<file path="src/rtl/wb_ctrl_pkg.sv">
// wb_ctrl_pkg: shared widths, the writeback request record and small helpers
// used by the writeback controller, its load-return FIFO and its checker.
package wb_ctrl_pkg;

  localparam int TRD_W   = 3;
  localparam int REG_W   = 5;
  localparam int DATA_W  = 32;
  localparam int NUM_TRD = 8;

  // One register write: used for ALU results, load returns and FIFO entries.
  typedef struct packed {
    logic [TRD_W-1:0]  trd;
    logic [REG_W-1:0]  rd;
    logic [DATA_W-1:0] data;
  } wb_req_t;

  // r0/r1 are not writable; results aimed at them are dropped.
  function automatic logic rd_writable(input logic [REG_W-1:0] rd);
    return (rd > REG_W'(1));
  endfunction

endpackage

</file>
<file path="src/rtl/wb_ctrl_chk.sv">
// wb_ctrl_chk: protocol and safety assertions for wb_ctrl.
// Ports: clk, rst_n; i_pend_flat (all pending counters); the increment and
//        both decrement sources; the registered write and init outputs.
module wb_ctrl_chk import wb_ctrl_pkg::*; #(
  parameter int PEND_W = 3
) (
  input logic                      clk,
  input logic                      rst_n,
  input logic [NUM_TRD*PEND_W-1:0] i_pend_flat,
  input logic                      i_inc_vld,
  input logic [TRD_W-1:0]          i_inc_trd,
  input logic                      i_pop_vld,
  input logic [TRD_W-1:0]          i_pop_trd,
  input logic                      i_drop_vld,
  input logic [TRD_W-1:0]          i_drop_trd,
  input logic                      i_wr_en,
  input logic [TRD_W-1:0]          i_wr_trd,
  input logic                      i_init,
  input logic [TRD_W-1:0]          i_new_trd
);

  logic [NUM_TRD-1:0] w_ovf;
  logic [NUM_TRD-1:0] w_unf;

  // Per-thread overflow (issue at max count) and underflow (decrement past 0).
  always_comb begin
    w_ovf = {NUM_TRD{1'b0}};
    w_unf = {NUM_TRD{1'b0}};
    for (int t = 0; t < NUM_TRD; t++) begin
      w_ovf[t] = (i_inc_vld && i_inc_trd == TRD_W'(t))
               && !(i_pop_vld && i_pop_trd == TRD_W'(t))
               && !(i_drop_vld && i_drop_trd == TRD_W'(t))
               && (i_pend_flat[t*PEND_W +: PEND_W] == {PEND_W{1'b1}});
      w_unf[t] = (int'(i_pop_vld && i_pop_trd == TRD_W'(t))
                + int'(i_drop_vld && i_drop_trd == TRD_W'(t)))
               > (int'(i_pend_flat[t*PEND_W +: PEND_W])
                + int'(i_inc_vld && i_inc_trd == TRD_W'(t)));
    end
  end

  a_no_pend_ovf: assert property (@(posedge clk) disable iff (!rst_n) (w_ovf == {NUM_TRD{1'b0}}));
  a_no_pend_unf: assert property (@(posedge clk) disable iff (!rst_n) (w_unf == {NUM_TRD{1'b0}}));
  a_no_init_wr_same_trd: assert property (@(posedge clk) disable iff (!rst_n)
    !(i_wr_en && i_init && (i_wr_trd == i_new_trd)));

endmodule

</file>
<file path="src/rtl/wb_ld_fifo.sv">
// wb_ld_fifo: synchronous FIFO of wb_req_t buffering load returns until the
// regfile write slot is free. No bypass: a pushed entry is visible at the
// head one cycle later. Push and pop in one cycle are both honoured.
// Ports: clk, rst_n (async, active-low); i_push/i_push_data write side;
//        i_pop/o_head read side; o_full/o_empty status flags.
module wb_ld_fifo import wb_ctrl_pkg::*; #(
  parameter int DEPTH = 4
) (
  input  logic    clk,
  input  logic    rst_n,
  input  logic    i_push,
  input  wb_req_t i_push_data,
  input  logic    i_pop,
  output wb_req_t o_head,
  output logic    o_full,
  output logic    o_empty
);

  localparam int AW = $clog2(DEPTH);

  // Pointers carry one extra wrap bit to tell full from empty.
  logic [AW:0] r_wptr;
  logic [AW:0] r_rptr;
  wb_req_t     r_mem [DEPTH];
  logic        w_push;
  logic        w_pop;

  assign w_push  = i_push & ~o_full;
  assign w_pop   = i_pop & ~o_empty;
  assign o_empty = (r_wptr == r_rptr);
  assign o_full  = (r_wptr[AW] != r_rptr[AW]) && (r_wptr[AW-1:0] == r_rptr[AW-1:0]);
  assign o_head  = r_mem[r_rptr[AW-1:0]];

  // Read/write pointer update; reset empties the FIFO.
  always_ff @(posedge clk or negedge rst_n) begin
    if (!rst_n) begin
      r_wptr <= {(AW+1){1'b0}};
      r_rptr <= {(AW+1){1'b0}};
    end else begin
      if (w_push) r_wptr <= r_wptr + (AW+1)'(1);
      else        r_wptr <= r_wptr;
      if (w_pop)  r_rptr <= r_rptr + (AW+1)'(1);
      else        r_rptr <= r_rptr;
    end
  end

  // Entry storage; contents are only observed through valid pointers.
  always_ff @(posedge clk) begin
    if (w_push) r_mem[r_wptr[AW-1:0]] <= i_push_data;
  end

endmodule

</file>
<file path="src/rtl/wb_ctrl.sv">
// wb_ctrl: writeback controller, the single writer of the regfile write and
// init ports. Merges unstallable ALU results with buffered load returns (ALU
// wins), tracks outstanding loads per thread and sequences thread-spawn init
// so it never collides with a write to the same thread.
// Ports: clk, rst_n (async, active-low); i_alu_* ALU results; i_ld_issue*
//        load issue; i_ld_*/o_ld_rdy load returns; i_spawn_*/o_spawn_rdy
//        spawn requests; o_wr_*/o_reg_wr regfile write; o_init/o_new_trd/
//        o_init_data thread init; o_ld_pend per-thread outstanding-load flags.
module wb_ctrl import wb_ctrl_pkg::*; #(
  parameter int LD_FIFO_DEPTH = 4,
  parameter int PEND_W        = 3
) (
  input  logic               clk,
  input  logic               rst_n,
  input  logic               i_alu_vld,
  input  logic [TRD_W-1:0]   i_alu_trd,
  input  logic [REG_W-1:0]   i_alu_rd,
  input  logic [DATA_W-1:0]  i_alu_data,
  input  logic               i_ld_issue,
  input  logic [TRD_W-1:0]   i_ld_issue_trd,
  input  logic               i_ld_vld,
  output logic               o_ld_rdy,
  input  logic [TRD_W-1:0]   i_ld_trd,
  input  logic [REG_W-1:0]   i_ld_rd,
  input  logic [DATA_W-1:0]  i_ld_data,
  input  logic               i_spawn_vld,
  output logic               o_spawn_rdy,
  input  logic [TRD_W-1:0]   i_spawn_trd,
  input  logic [DATA_W-1:0]  i_spawn_data,
  output logic               o_wr_en,
  output logic [TRD_W-1:0]   o_wr_trd,
  output logic [REG_W-1:0]   o_reg_wr,
  output logic [DATA_W-1:0]  o_wr_data,
  output logic               o_init,
  output logic [TRD_W-1:0]   o_new_trd,
  output logic [DATA_W-1:0]  o_init_data,
  output logic [NUM_TRD-1:0] o_ld_pend
);

  // Saturating counter step; out-of-range cases are protocol errors that the
  // checker flags, so the counter clamps instead of wrapping.
  function automatic logic [PEND_W-1:0] pend_next(input logic [PEND_W-1:0] cur,
                                                  input logic inc,
                                                  input logic dec_a,
                                                  input logic dec_b);
    logic [PEND_W+1:0] w_up;
    logic [PEND_W+1:0] w_dn;
    logic [PEND_W+1:0] w_diff;
    w_up   = {2'b00, cur} + {{(PEND_W+1){1'b0}}, inc};
    w_dn   = {{(PEND_W+1){1'b0}}, dec_a} + {{(PEND_W+1){1'b0}}, dec_b};
    w_diff = w_up - w_dn;
    if (w_dn > w_up) begin
      return {PEND_W{1'b0}};
    end else if (w_diff > {2'b00, {PEND_W{1'b1}}}) begin
      return {PEND_W{1'b1}};
    end else begin
      return w_diff[PEND_W-1:0];
    end
  endfunction

  logic [PEND_W-1:0]         r_pend [NUM_TRD];
  logic [PEND_W-1:0]         w_pend_nxt [NUM_TRD];
  logic [NUM_TRD*PEND_W-1:0] w_pend_flat;
  logic                      r_wr_en;
  logic [TRD_W-1:0]          r_wr_trd;
  logic [REG_W-1:0]          r_reg_wr;
  logic [DATA_W-1:0]         r_wr_data;
  logic                      r_init;
  logic [TRD_W-1:0]          r_new_trd;
  logic [DATA_W-1:0]         r_init_data;
  logic [NUM_TRD-1:0]        r_ld_pend;

  wb_req_t w_ld_req;
  wb_req_t w_head;
  logic    w_fifo_full;
  logic    w_fifo_empty;
  logic    w_alu_win;
  logic    w_ld_acc;
  logic    w_push;
  logic    w_drop;
  logic    w_pop;
  logic    w_spawn_acc;

  assign w_ld_req     = {i_ld_trd, i_ld_rd, i_ld_data};
  assign w_alu_win    = i_alu_vld & rd_writable(i_alu_rd);
  assign o_ld_rdy     = ~w_fifo_full;
  assign w_ld_acc     = i_ld_vld & o_ld_rdy;
  assign w_push       = w_ld_acc & rd_writable(i_ld_rd);
  assign w_drop       = w_ld_acc & ~rd_writable(i_ld_rd);
  assign w_pop        = ~w_alu_win & ~w_fifo_empty;
  // r_ld_pend always equals (r_pend != 0), so it stands in for the count here.
  assign o_spawn_rdy  = ~r_ld_pend[i_spawn_trd]
                      & ~(i_alu_vld & (i_alu_trd == i_spawn_trd))
                      & ~(i_ld_issue & (i_ld_issue_trd == i_spawn_trd));
  assign w_spawn_acc  = i_spawn_vld & o_spawn_rdy;

  assign o_wr_en     = r_wr_en;
  assign o_wr_trd    = r_wr_trd;
  assign o_reg_wr    = r_reg_wr;
  assign o_wr_data   = r_wr_data;
  assign o_init      = r_init;
  assign o_new_trd   = r_new_trd;
  assign o_init_data = r_init_data;
  assign o_ld_pend   = r_ld_pend;

  wb_ld_fifo #(.DEPTH(LD_FIFO_DEPTH)) u_ld_fifo (
    .clk         (clk),
    .rst_n       (rst_n),
    .i_push      (w_push),
    .i_push_data (w_ld_req),
    .i_pop       (w_pop),
    .o_head      (w_head),
    .o_full      (w_fifo_full),
    .o_empty     (w_fifo_empty)
  );

  // Next pending count per thread: +1 on issue, -1 on pop, -1 on dropped accept.
  always_comb begin
    w_pend_flat = {(NUM_TRD*PEND_W){1'b0}};
    for (int t = 0; t < NUM_TRD; t++) begin
      w_pend_nxt[t] = pend_next(r_pend[t],
                                i_ld_issue && (i_ld_issue_trd == TRD_W'(t)),
                                w_pop && (w_head.trd == TRD_W'(t)),
                                w_drop && (i_ld_trd == TRD_W'(t)));
      w_pend_flat[t*PEND_W +: PEND_W] = r_pend[t];
    end
  end

  // Pending counters and their registered nonzero flags.
  always_ff @(posedge clk or negedge rst_n) begin
    if (!rst_n) begin
      for (int t = 0; t < NUM_TRD; t++) r_pend[t] <= {PEND_W{1'b0}};
      r_ld_pend <= {NUM_TRD{1'b0}};
    end else begin
      for (int t = 0; t < NUM_TRD; t++) begin
        r_pend[t]    <= w_pend_nxt[t];
        r_ld_pend[t] <= (w_pend_nxt[t] != {PEND_W{1'b0}});
      end
    end
  end

  // Write-slot and init output registers; payloads hold while strobes are low.
  always_ff @(posedge clk or negedge rst_n) begin
    if (!rst_n) begin
      r_wr_en     <= 1'b0;
      r_wr_trd    <= {TRD_W{1'b0}};
      r_reg_wr    <= {REG_W{1'b0}};
      r_wr_data   <= {DATA_W{1'b0}};
      r_init      <= 1'b0;
      r_new_trd   <= {TRD_W{1'b0}};
      r_init_data <= {DATA_W{1'b0}};
    end else begin
      if (w_alu_win) begin
        r_wr_en   <= 1'b1;
        r_wr_trd  <= i_alu_trd;
        r_reg_wr  <= i_alu_rd;
        r_wr_data <= i_alu_data;
      end else if (w_pop) begin
        r_wr_en   <= 1'b1;
        r_wr_trd  <= w_head.trd;
        r_reg_wr  <= w_head.rd;
        r_wr_data <= w_head.data;
      end else begin
        r_wr_en   <= 1'b0;
      end
      r_init <= w_spawn_acc;
      if (w_spawn_acc) begin
        r_new_trd   <= i_spawn_trd;
        r_init_data <= i_spawn_data;
      end else begin
        r_new_trd   <= r_new_trd;
        r_init_data <= r_init_data;
      end
    end
  end

  wb_ctrl_chk #(.PEND_W(PEND_W)) u_chk (
    .clk         (clk),
    .rst_n       (rst_n),
    .i_pend_flat (w_pend_flat),
    .i_inc_vld   (i_ld_issue),
    .i_inc_trd   (i_ld_issue_trd),
    .i_pop_vld   (w_pop),
    .i_pop_trd   (w_head.trd),
    .i_drop_vld  (w_drop),
    .i_drop_trd  (i_ld_trd),
    .i_wr_en     (r_wr_en),
    .i_wr_trd    (r_wr_trd),
    .i_init      (r_init),
    .i_new_trd   (r_new_trd)
  );

endmodule

</file>
<file path="config.mk">
export PLATFORM = ihp-sg13g2
export DESIGN_NAME = wb_ctrl
export DESIGN_NICKNAME = d
export VERILOG_FILES = /design/src/rtl/wb_ctrl_pkg.sv /design/src/rtl/wb_ctrl_chk.sv /design/src/rtl/wb_ld_fifo.sv /design/src/rtl/wb_ctrl.sv
export SDC_FILE = /design/constraint.sdc
export NUM_CORES = 1
export LEC_CHECK = 0
export BUFFER_PORTS_ARGS = -buffer_cell sg13g2_buf_2
export CAP_MARGIN = 20
export CORE_MARGIN = 25
export CORE_UTILIZATION = 60
export DETAILED_ROUTE_END_ITERATION = 8
export GPL_ROUTABILITY_DRIVEN = 0
export GPL_TIMING_DRIVEN = 0
export PLACE_DENSITY = 0.93
export SYNTH_ARGS = -nofsm -noshare
export SYNTH_HDL_FRONTEND = slang
export SYNTH_SLANG_ARGS = --single-unit
</file>
<file path="constraint.sdc">
create_clock -name clk -period 3.17 [get_ports clk]
set_input_delay 0.317 -clock clk [delete_from_list [all_inputs] [get_ports clk]]
set_output_delay 0.317 -clock clk [all_outputs]
set_load 0.02 [all_outputs]
</file>
==> results of run 1 <==
[power by group through the flow]
stage               Clock, µW  Combinational, µW  Sequential (µW)
detailed placement          0               5100             7610
finish                   3120               5190             7590
floorplan                   0               3510             7670
global placement            0               4830             7510
CTS                      3130               5180             7580
global route             3250               5540             7700
[cells in the final DEF (no fill, tap or decap), types with 4 or more instances in the layout]
master	Yosys	layout
nand4_1	21	21
or3_1	5	5
nand3b_1	4	4
and2_1	12	12
xnor2_1	26	26
a22oi_1	9	9
nand3_1	23	23
mux4_1	42	42
buf_4	14	14
buf_8	5	14
mux2_1	268	268
inv_1	21	21
and3_1	5	5
a21oi_1	44	44
nand2_1	42	42
buf_16	0	41
buf_2	21	222
a21o_1	11	11
o21ai_1	49	49
a221oi_1	5	5
nor2_1	36	36
nor2b_1	10	10
buf_1	60	135
xor2_1	4	4
nand2b_1	19	19
nor4_1	7	7
nor3_1	18	18
dfrbpq_1	275	275
tiehi	1	160
or4_1	7	7
or2_1	12	12
[final timing paths]
kind,endpoint,cells after the start,slack [ns],startpoint
worst max-delay path,u_ld_fifo.r_mem[1][8]$_DFFE_PP_,13,0.97,u_ld_fifo.r_rptr[0]$_DFFE_PN0P_
worst min-delay path,o_wr_data[8]$_DFFE_PN0P_,2,0.20,i_alu_data[8]
worst max register to register,u_ld_fifo.r_mem[1][8]$_DFFE_PP_,13,0.97,u_ld_fifo.r_rptr[0]$_DFFE_PN0P_
worst min register to register,u_ld_fifo.r_mem[2][3]$_DFFE_PP_,1,0.31,u_ld_fifo.r_mem[2][3]$_DFFE_PP_
max in group asynchronous,o_reg_wr[3]$_DFFE_PN0P_,6,1.68,rst_n
min in group asynchronous,r_pend[5]$_DFF_PN0_,3,0.56,rst_n
[worst max-delay path, delay by kind of cell, from the launching register on]
kind,cells,cell delay [ns]
and+or+nand+nor,4,0.53
xor gates and xnor gates,1,0.12
DFF,1,0.19
buffers and inverters,7,0.99
muxes,1,0.24
[per-stage QoR]
stage	instances	power [µW]	hold WS [ns]	worst slack (ns)
final	1571	15900	0.203	0.972
after floorplan	1245	11200	0.286	1.48
after global routing	1571	16500	0.174	0.825
after global placement	1446	12300	0.295	1.08
after detailed placement	1521	12700	0.307	0.991
after CTS	1571	15900	0.181	0.991
[routing by layer]
layer | share of wire [%] | GRT usage [%] | up-vias
Metal3 | 44 | 16.7 | 222
Metal4 | 2.6 | 0.159 | 0
Metal1 | - | - | 4980
Metal2 | 53 | 26.9 | 4723
Metal5 | 0 | 0 | -
[cell usage after synthesis (12+ instances only)]
cell type	n
nand2_1	42
nor2_1	36
nand2b_1	19
buf_1	60
nor3_1	18
dfrbpq_1	275
and2_1	12
nand4_1	21
inv_1	21
o21ai_1	49
mux4_1	42
buf_2	21
mux2_1	268
or2_1	12
xnor2_1	26
nand3_1	23
a21oi_1	44
buf_4	14
[logic make-up after synthesis]
family / share of synthesized area, %
XOR/XNOR: 1.76
buffers and inverters: 4.32
multiplexers: 26.1
other: 0.0293
AO/OA/AOI/OAI: 4.72
flip-flops: 54.4
AND/OR/NAND/NOR: 8.60
[flip-flops by register name (all words and copies together), names as in the netlist, 3 cells and up]
| register | count |
|---|---|
| u_ld_fifo.r_mem | 160 |
| o_wr_trd | 3 |
| o_init_data | 32 |
| u_ld_fifo.r_wptr | 3 |
| o_new_trd | 3 |
| o_ld_pend | 8 |
| r_pend | 24 |
| u_ld_fifo.r_rptr | 3 |
| o_reg_wr | 5 |
| o_wr_data | 32 |
[final cells by class]
cell class              instances  area (µm²)
clock buffers                  50        2070
flip-flops and latches        275       13500
repair buffers                276        2370
fillers                      1552       10200
tie cells                     160        1160
multi-input cells             688       10200
plain buffers                 100         947
inverters                      22         122
==> results.md, run 1 <==
* Net Sw Frac at 24.9%
* #FFs+latches synth at 275
* Initial antenna violation count at 0
* Crit end category: register
* Sequential area share after synthesis at 54.4%
* Cells after synthesis at 1086
* Synth Flop Type: dfrbpq_1
* Psw at 3960 µW
* Internal power at 11900 µW
* Power per cell area at 524 mW/mm²
* Post-DRT Antenna Nets at 0
* Reg clk slew, reported paths at 0.03 ns
* Die width at 253 µm
* Initial core utilization at 61.0%
* Final Critical Period at 2.20 ns
* Worst-margin pin slew at 0.468 ns
* Vias in the first global route at 10426
* Metal2 wire length at 28600 µm
* Row count at 53
* DR vias/cell at 6.32
* Post-CTS Repair Setup Buffers at 0
* All-layer global routing usage at 10.7%
* Unrepaired setup endpoints after global routing: false
* Share of layout cells above drive strength 1 at 19.0%
* PostCTS Resize Cnt at 0
* LEAKAGE at 0.897 µW
* Yosys top cell area share at 54.4%
* CP Data Arrival Time at 2.37 ns
* Maximum capacitance violations at 0
* CP Class: reg -> reg
* 1st-iter DRT viols at 500
* Period Utilization, post-route at 69.3%
* # DRC at 0
* Achievable Freq at 455 MHz
* Clock power frac at 19.6%
* Placed Area at 0.0283 mm²
* Mapped Area at 0.0247 mm²
* Vias post-DR at 9925
* Core area at 0.0406 mm²
* Status: completed
* Tap cells at 0
* Setup TNS at 0 ns
* ANT cells at 0
* Largest net degree at the start of global routing at 9
* Pre-antenna DRT Iters at 4
* Slew Limit Fails at 0
* Dpl hpwl at 41500 µm
* GR Overflow Total at 0
* Port Buffers at 201
* Metal3 Wirelength at 23600 µm
* Layout Nets at 1691
* Clock Tree Root: buf_8
* CP startpoint kind: register
* Synth-to-layout area growth at 22.6%
* Clock buffer depth at 3
* Worst min path class: in -> reg
* Slew headroom at 81.3%
* Max-fanout violation count at 0
* Cts hold-fix bufs at 0
* Worst path max stage delay at 0.29 ns
* Routed Wire Length at 53600 µm
* Finished Cell Area at 0.0303 mm²
* Comb pwr share at 32.6%
* Clk Latency, worst-skew pair at 0.31 ns
* Sequential power share at 47.7%
* Wire per inst at 34.1 µm
* Total CTS buffers at 44
* IO Pins at 211
* Crit-path cells: buf_8, xnor2_1, and3_1, buf_4, buf_1, inv_2, and3_2, buf_2, nand2_1, nor2_1, buf_2, buf_1, mux2_1
* H-tree depth at 3
* CP max FO at 8
* Post-Route Utilization at 74.8%
* Max IR drop VDD at 8710 µV
* CTS Sinks at 275
* CTS tree: done
* Critical Path RT at 3.34 ns
* Die Height at 253 µm
* Ys Warns at 1
* Final Hold Vio Count at 0
* Synth top area cells: dfrbpq_1 54%, mux2_1 20%, mux4_1 6.5%, o21ai_1 1.8%, buf_1 1.8%
* Setup Skew at 0.0138 ns
* First-pass GRT wire length at 79600 µm
* Leading area contributor after synthesis: dfrbpq_1
* CP max-delay cell: buf_1
* Setup violators final at 0
* Post-synthesis cell type count at 36
* Die Area at 0.0640 mm²
* Syn Area/Cell at 22.8 µm²
* Metal4 routed wirelength at 1410 µm
(Power assumes the default switching activity.)
==> inputs of run 2 (changes only) <==
Settings changed: CORE_UTILIZATION 60 to 57, PLACE_DENSITY 0.93 to 0.9.
Clock period 3.17 ns to 2.2 ns, I/O delays scaled along.
==> results.md, run 2 (synthesis results as in run 1) <==
* Status: completed
* Reg2reg start: u_ld_fifo.r_rptr[0]$_DFFE_PN0P_
* Reg clk slew, reported paths at 0.03 ns
* Worst Setup EP: u_ld_fifo.r_mem[0][14]$_DFFE_PP_
* CP Data Arrival Time at 2.27 ns
* Slew headroom at 80.6%
* Crit end category: register
* Unrepaired setup endpoints after global routing: false
* Psw at 5690 µW
* All-layer global routing usage at 10.5%
* Worst reg2reg path endpoint: u_ld_fifo.r_mem[0][14]$_DFFE_PP_
* Maximum capacitance violations at 0
* Routed Wire Length at 53500 µm
* H-tree depth at 3
* Cts hold-fix bufs at 0
* Clock Tree Root: buf_8
* Die Area at 0.0667 mm²
* Final Critical Period at 2.09 ns
* Max reg flops at 160
* Synth-to-layout area growth at 22.7%
* Max-fanout violation count at 0
* IO Pins at 211
* Internal power at 17200 µW
* WP depth at 14
* Clock buffer depth at 3
* Sequential power share at 47.6%
* Vias post-DR at 9945
* Worst-margin pin slew at 0.486 ns
* CP startpoint kind: register
* Worst path max stage delay at 0.20 ns
* Die width at 258 µm
* Comb pwr share at 32.6%
* Largest net degree at the start of global routing at 9
* LEAKAGE at 1.00 µW
* Tap cells at 0
* # DRC at 0
* Row count at 54
* Wire per inst at 34.1 µm
* Slew Limit Fails at 0
* Initial antenna violation count at 0
* GR Overflow Total at 0
* Period Utilization, post-route at 94.9%
* Worst min path class: in -> reg
* Commonest non-fill, non-tap cell in the layout: dfrbpq_1
* CP Class: reg -> reg
* Critical Path RT at 2.38 ns
* Achievable Freq at 479 MHz
* Net Sw Frac at 24.8%
* Final Hold Vio Count at 0
* Pre-antenna DRT Iters at 5
* Layout Nets at 1690
* Worst setup margin at 0.112 ns
* R2R depth at 14
* Crit-path cells: buf_8, xnor2_1, and3_1, buf_4, buf_1, inv_2, and3_2, buf_2, nor2b_1, nor2b_1, buf_2, buf_4, buf_2, mux2_1
* Vias in the first global route at 10477
* Commonest non-fill, non-tap cells in the layout: 275 x dfrbpq_1, 268 x mux2_1, 237 x buf_2
* CTS Sinks at 275
* Initial core utilization at 58.3%
* 1st-iter DRT viols at 590
* CP max-delay cell: mux2_1
* CP max FO at 8
* Total CTS buffers at 44
* Port Buffers at 201
* DR vias/cell at 6.33
* First-pass GRT wire length at 80100 µm
* CP startpoint: u_ld_fifo.r_rptr[0]$_DFFE_PN0P_
* Die Height at 258 µm
* Clk Latency, worst-skew pair at 0.31 ns
* Core area at 0.0424 mm²
* Setup Skew at 0.00738 ns
* Max IR drop VDD at 18500 µV
* CTS tree: done
* Setup TNS at 0 ns
* Dpl hpwl at 41100 µm
* Cell family with most CP delay: buffers and inverters
* Clock power frac at 19.7%
* Post-Route Utilization at 71.6%
* ANT cells at 0
* Place WS at 0.000387 ns
* Setup violators final at 0
* Post-DRT Antenna Nets at 0
* Reg2reg setup slack at 0.11 ns
* Power per cell area at 754 mW/mm²
* Most used cell, CP: buf_2
* Buf+Inv Stages, Crit Path at 8
* Share of layout cells above drive strength 1 at 20.1%
[run 2: cell count changes in the layout (fill, tap and decap cells not counted), sizes merged]
| cell | before | now |
|---|---|---|
| buf | 426 | 425 |
[run 2: tightest hold or removal path: cells and delay by family]
kind	cells	cell delay, ns
AOI/OAI and AO/OA	1	0.05
and+or+nand+nor	1	0.04
buffers and inverters	1	0.06
[run 2: how the worst min path moves through the flow]
stage / startpoint / endpoint / slack, ns / depth (start not counted)
2_1_floorplan: u_ld_fifo.r_rptr[2]$_DFFE_PN0P_ / u_ld_fifo.r_rptr[2]$_DFFE_PN0P_ / 0.29 / 1
3_3_place_gp: o_reg_wr[2]$_DFFE_PN0P_ / o_reg_wr[2]$_DFFE_PN0P_ / 0.29 / 2
3_5_place_dp: o_reg_wr[2]$_DFFE_PN0P_ / o_reg_wr[2]$_DFFE_PN0P_ / 0.30 / 2
4_1_cts: i_alu_data[1] / o_wr_data[1]$_DFFE_PN0P_ / 0.07 / 2
5_1_grt: i_alu_data[1] / o_wr_data[1]$_DFFE_PN0P_ / 0.06 / 2
6_report: i_alu_rd[4] / o_reg_wr[4]$_DFFE_PN0P_ / 0.10 / 3
[run 2: layout make-up]
type / instances / area (µm²)
Tie cell: 160 / 1160
Inverter: 22 / 122
Buffer: 100 / 947
Clock buffer: 50 / 2070
Timing Repair Buffer: 275 / 2400
Sequential cell: 275 / 13500
Fill cell: 1733 / 12100
Multi-Input combinational cell: 688 / 10200
[run 2: repair_timing]
| item | in CTS | in global routing |
|---|---|---|
| setup buffers | 0 | 0 |
| resized for setup | 4 | 14 |
| setup endpoints to repair | 30 | 126 |
[run 2: metal layers]
| metal | part of all wire [%] | global-route usage, % | routed length (µm) |
|---|---|---|---|
| Metal2 | 51 | 26.2 | 27500 |
| Metal3 | 45 | 16.4 | 23900 |
| Metal4 | 3.9 | 0.392 | 2100 |
| Metal5 | 0 | 0 | 0 |
[run 2: power groups by stage]
stage               Clock, µW  Combinational (µW)  Sequential (µW)
finish                   4520                7470            10900
detailed placement          0                7340            10900
CTS                      4540                7460            10900
global placement            0                7000            10800
global route             4720                8010            11100
floorplan                   0                5050            11100
[run 2: through the flow]
stage | area (µm²) | hold slack, ns | total power [µW] | std cells
after floorplan | 25900 | 0.286 | 16100 | 1245
after global placement | 27700 | 0.295 | 17800 | 1446
after detailed placement | 28300 | 0.301 | 18300 | 1520
after CTS | 30300 | 0.0732 | 22900 | 1570
after global routing | 30400 | 0.0559 | 23800 | 1570
final | 30400 | 0.103 | 22900 | 1570
==> inputs of run 3 (changes only) <==
Settings changed: RECOVER_POWER from default to 100.
==> results.md, run 3 (synthesis results as in run 1) <==
* Comb pwr share at 32.1%
* Clock buffer depth at 3
* Initial antenna violation count at 0
* Vias in the first global route at 10477
* Clock Tree Root: buf_8
* Clock power frac at 19.9%
* Period Utilization, post-route at 94.9%
* # fillers at 1780
* Row count at 54
* Metal4 routed wirelength at 1760 µm
* Psw at 5700 µW
* Worst path max stage delay at 0.20 ns
* GR Overflow Total at 0
* ANT cells at 0
* Metal2 wire length at 27900 µm
* Crit end category: register
* Final Hold Vio Count at 0
* Final Critical Period at 2.09 ns
* Die Height at 258 µm
* Core area at 0.0424 mm²
* All-layer global routing usage at 10.5%
* CP startpoint kind: register
* Metal3 Wirelength at 23800 µm
* Port Buffers at 201
* Worst setup margin at 0.112 ns
* CTS tree: done
* Maximum capacitance violations at 0
* LEAKAGE at 1.00 µW
* Reg clk slew, reported paths at 0.03 ns
* Initial core utilization at 58.3%
* CP Data Arrival Time at 2.27 ns
* # DRC at 0
* First-pass GRT wire length at 80100 µm
* Unrepaired setup endpoints after global routing: false
* Internal power at 17000 µW
* Achievable Freq at 479 MHz
* CP Class: reg -> reg
* H-tree depth at 3
* CP max-delay cell: mux2_1
* Slew headroom at 80.8%
* Synth-to-layout area growth at 21.9%
* Setup Skew at 0.00943 ns
* Net Sw Frac at 25.1%
* Wire per inst at 34.1 µm
* Buf+Inv Stages, Crit Path at 8
* Crit-path cells: buf_8, xnor2_1, and3_1, buf_4, buf_1, inv_2, and3_2, buf_2, nor2b_1, nor2b_1, buf_2, buf_4, buf_2, mux2_1
* Setup TNS at 0 ns
* CP max FO at 8
* 1st-iter DRT viols at 580
* CTS Sinks at 275
* Slew Limit Fails at 0
* Max-fanout violation count at 0
* Share of layout cells above drive strength 1 at 13.6%
* Die Area at 0.0667 mm²
* Power per cell area at 753 mW/mm²
* Critical Path RT at 2.38 ns
* Max reg flops at 160
* Largest net degree at the start of global routing at 9
* Total CTS buffers at 44
* Dpl hpwl at 41100 µm
* Worst-margin pin slew at 0.481 ns
* Max IR drop VDD at 18500 µV
* Setup violators final at 0
* DR vias/cell at 6.32
* Place WS at 0.000387 ns
* Die width at 258 µm
* Post-CTS Repair Setup Buffers at 0
* Pre-antenna DRT Iters at 5
* Routed Wire Length at 53500 µm
* Clk Latency, worst-skew pair at 0.31 ns
* Most used cell, CP: buf_2
* Commonest non-fill, non-tap cells in the layout: 275 x dfrbpq_1, 268 x mux2_1, 220 x buf_1
* IO Pins at 211
* Sequential power share at 48.0%
* Vias post-DR at 9917
* Post-DRT Antenna Nets at 0
* Status: completed
* Highest Signal Layer: Metal4
* Layout Nets at 1690
* Cell family with most CP delay: buffers and inverters
* Worst min path class: in -> reg
* Tap cells at 0
* Commonest non-fill, non-tap cell in the layout: dfrbpq_1
[run 3: path summary, 6_finish.rpt]
kind,slack [ns],cells after the start,endpoint,startpoint
max,0.11,14,u_ld_fifo.r_mem[0][14]$_DFFE_PP_,u_ld_fifo.r_rptr[0]$_DFFE_PN0P_
max reg2reg,0.11,14,u_ld_fifo.r_mem[0][14]$_DFFE_PP_,u_ld_fifo.r_rptr[0]$_DFFE_PN0P_
max in group asynchronous,0.77,7,o_init_data[1]$_DFFE_PN0P_,rst_n
min in group asynchronous,0.31,2,u_ld_fifo.r_wptr[1]$_DFFE_PN0P_,rst_n
min,0.10,2,o_wr_data[0]$_DFFE_PN0P_,i_alu_data[0]
min reg2reg,0.31,1,u_ld_fifo.r_mem[2][21]$_DFFE_PP_,u_ld_fifo.r_mem[2][21]$_DFFE_PP_
[run 3: stage by stage]
step	utilization [%]	power [µW]	hold slack, ns	instance area, µm²	instances
6_report	71.1	22700	0.100	30200	1570
5_1_grt	71.1	23600	0.0559	30200	1570
4_1_cts	71.5	22900	0.0732	30300	1570
3_5_place_dp	66.6	18300	0.301	28300	1520
3_3_place_gp	65.3	17800	0.295	27700	1446
2_1_floorplan	-	16100	0.286	25900	1245
[run 3: repair_timing]
| action | in CTS | in global routing |
|---|---|---|
| resized for setup | 4 | 14 |
| hold endpoints to repair | 0 | 0 |
| hold buffers | 0 | 0 |
| endpoints found under the setup margin | 30 | 126 |
[run 3: layer usage]
metal,vias to the layer above,GRT usage (%)
Metal5,-,0
Metal1,4986,-
Metal3,267,16.4
Metal2,4664,26.2
Metal4,0,0.392
[run 3: cell type report]
cell class / instances / area [µm²] / area share, %
tie: 160 / 1160 / 3.85
inverter: 22 / 122 / 0.403
timing repair buffer: 275 / 2240 / 7.42
sequential: 275 / 13500 / 44.7
clock buffer: 50 / 2070 / 6.87
multi-input combinational: 688 / 10200 / 33.8
buffer: 100 / 900 / 2.98
[run 3: worst reg2reg max path, stage delays in order (launching register included)]
cell and delay, ns:
dfrbpq_1 0.19, buf_8 0.10, xnor2_1 0.12, and3_1 0.11
buf_4 0.07, buf_1 0.15, inv_2 0.10, and3_2 0.16
buf_2 0.10, nor2b_1 0.12, nor2b_1 0.12, buf_2 0.13
buf_4 0.12, buf_2 0.18, mux2_1 0.20
[run 3: power by group through the flow]
stage               sequential [µW]  clock, µW  combinational, µW
floorplan                     11100          0               5050
global placement              10800          0               7000
detailed placement            10900          0               7340
CTS                           10900       4540               7460
global route                  11100       4720               7810
finish                        10900       4530               7290
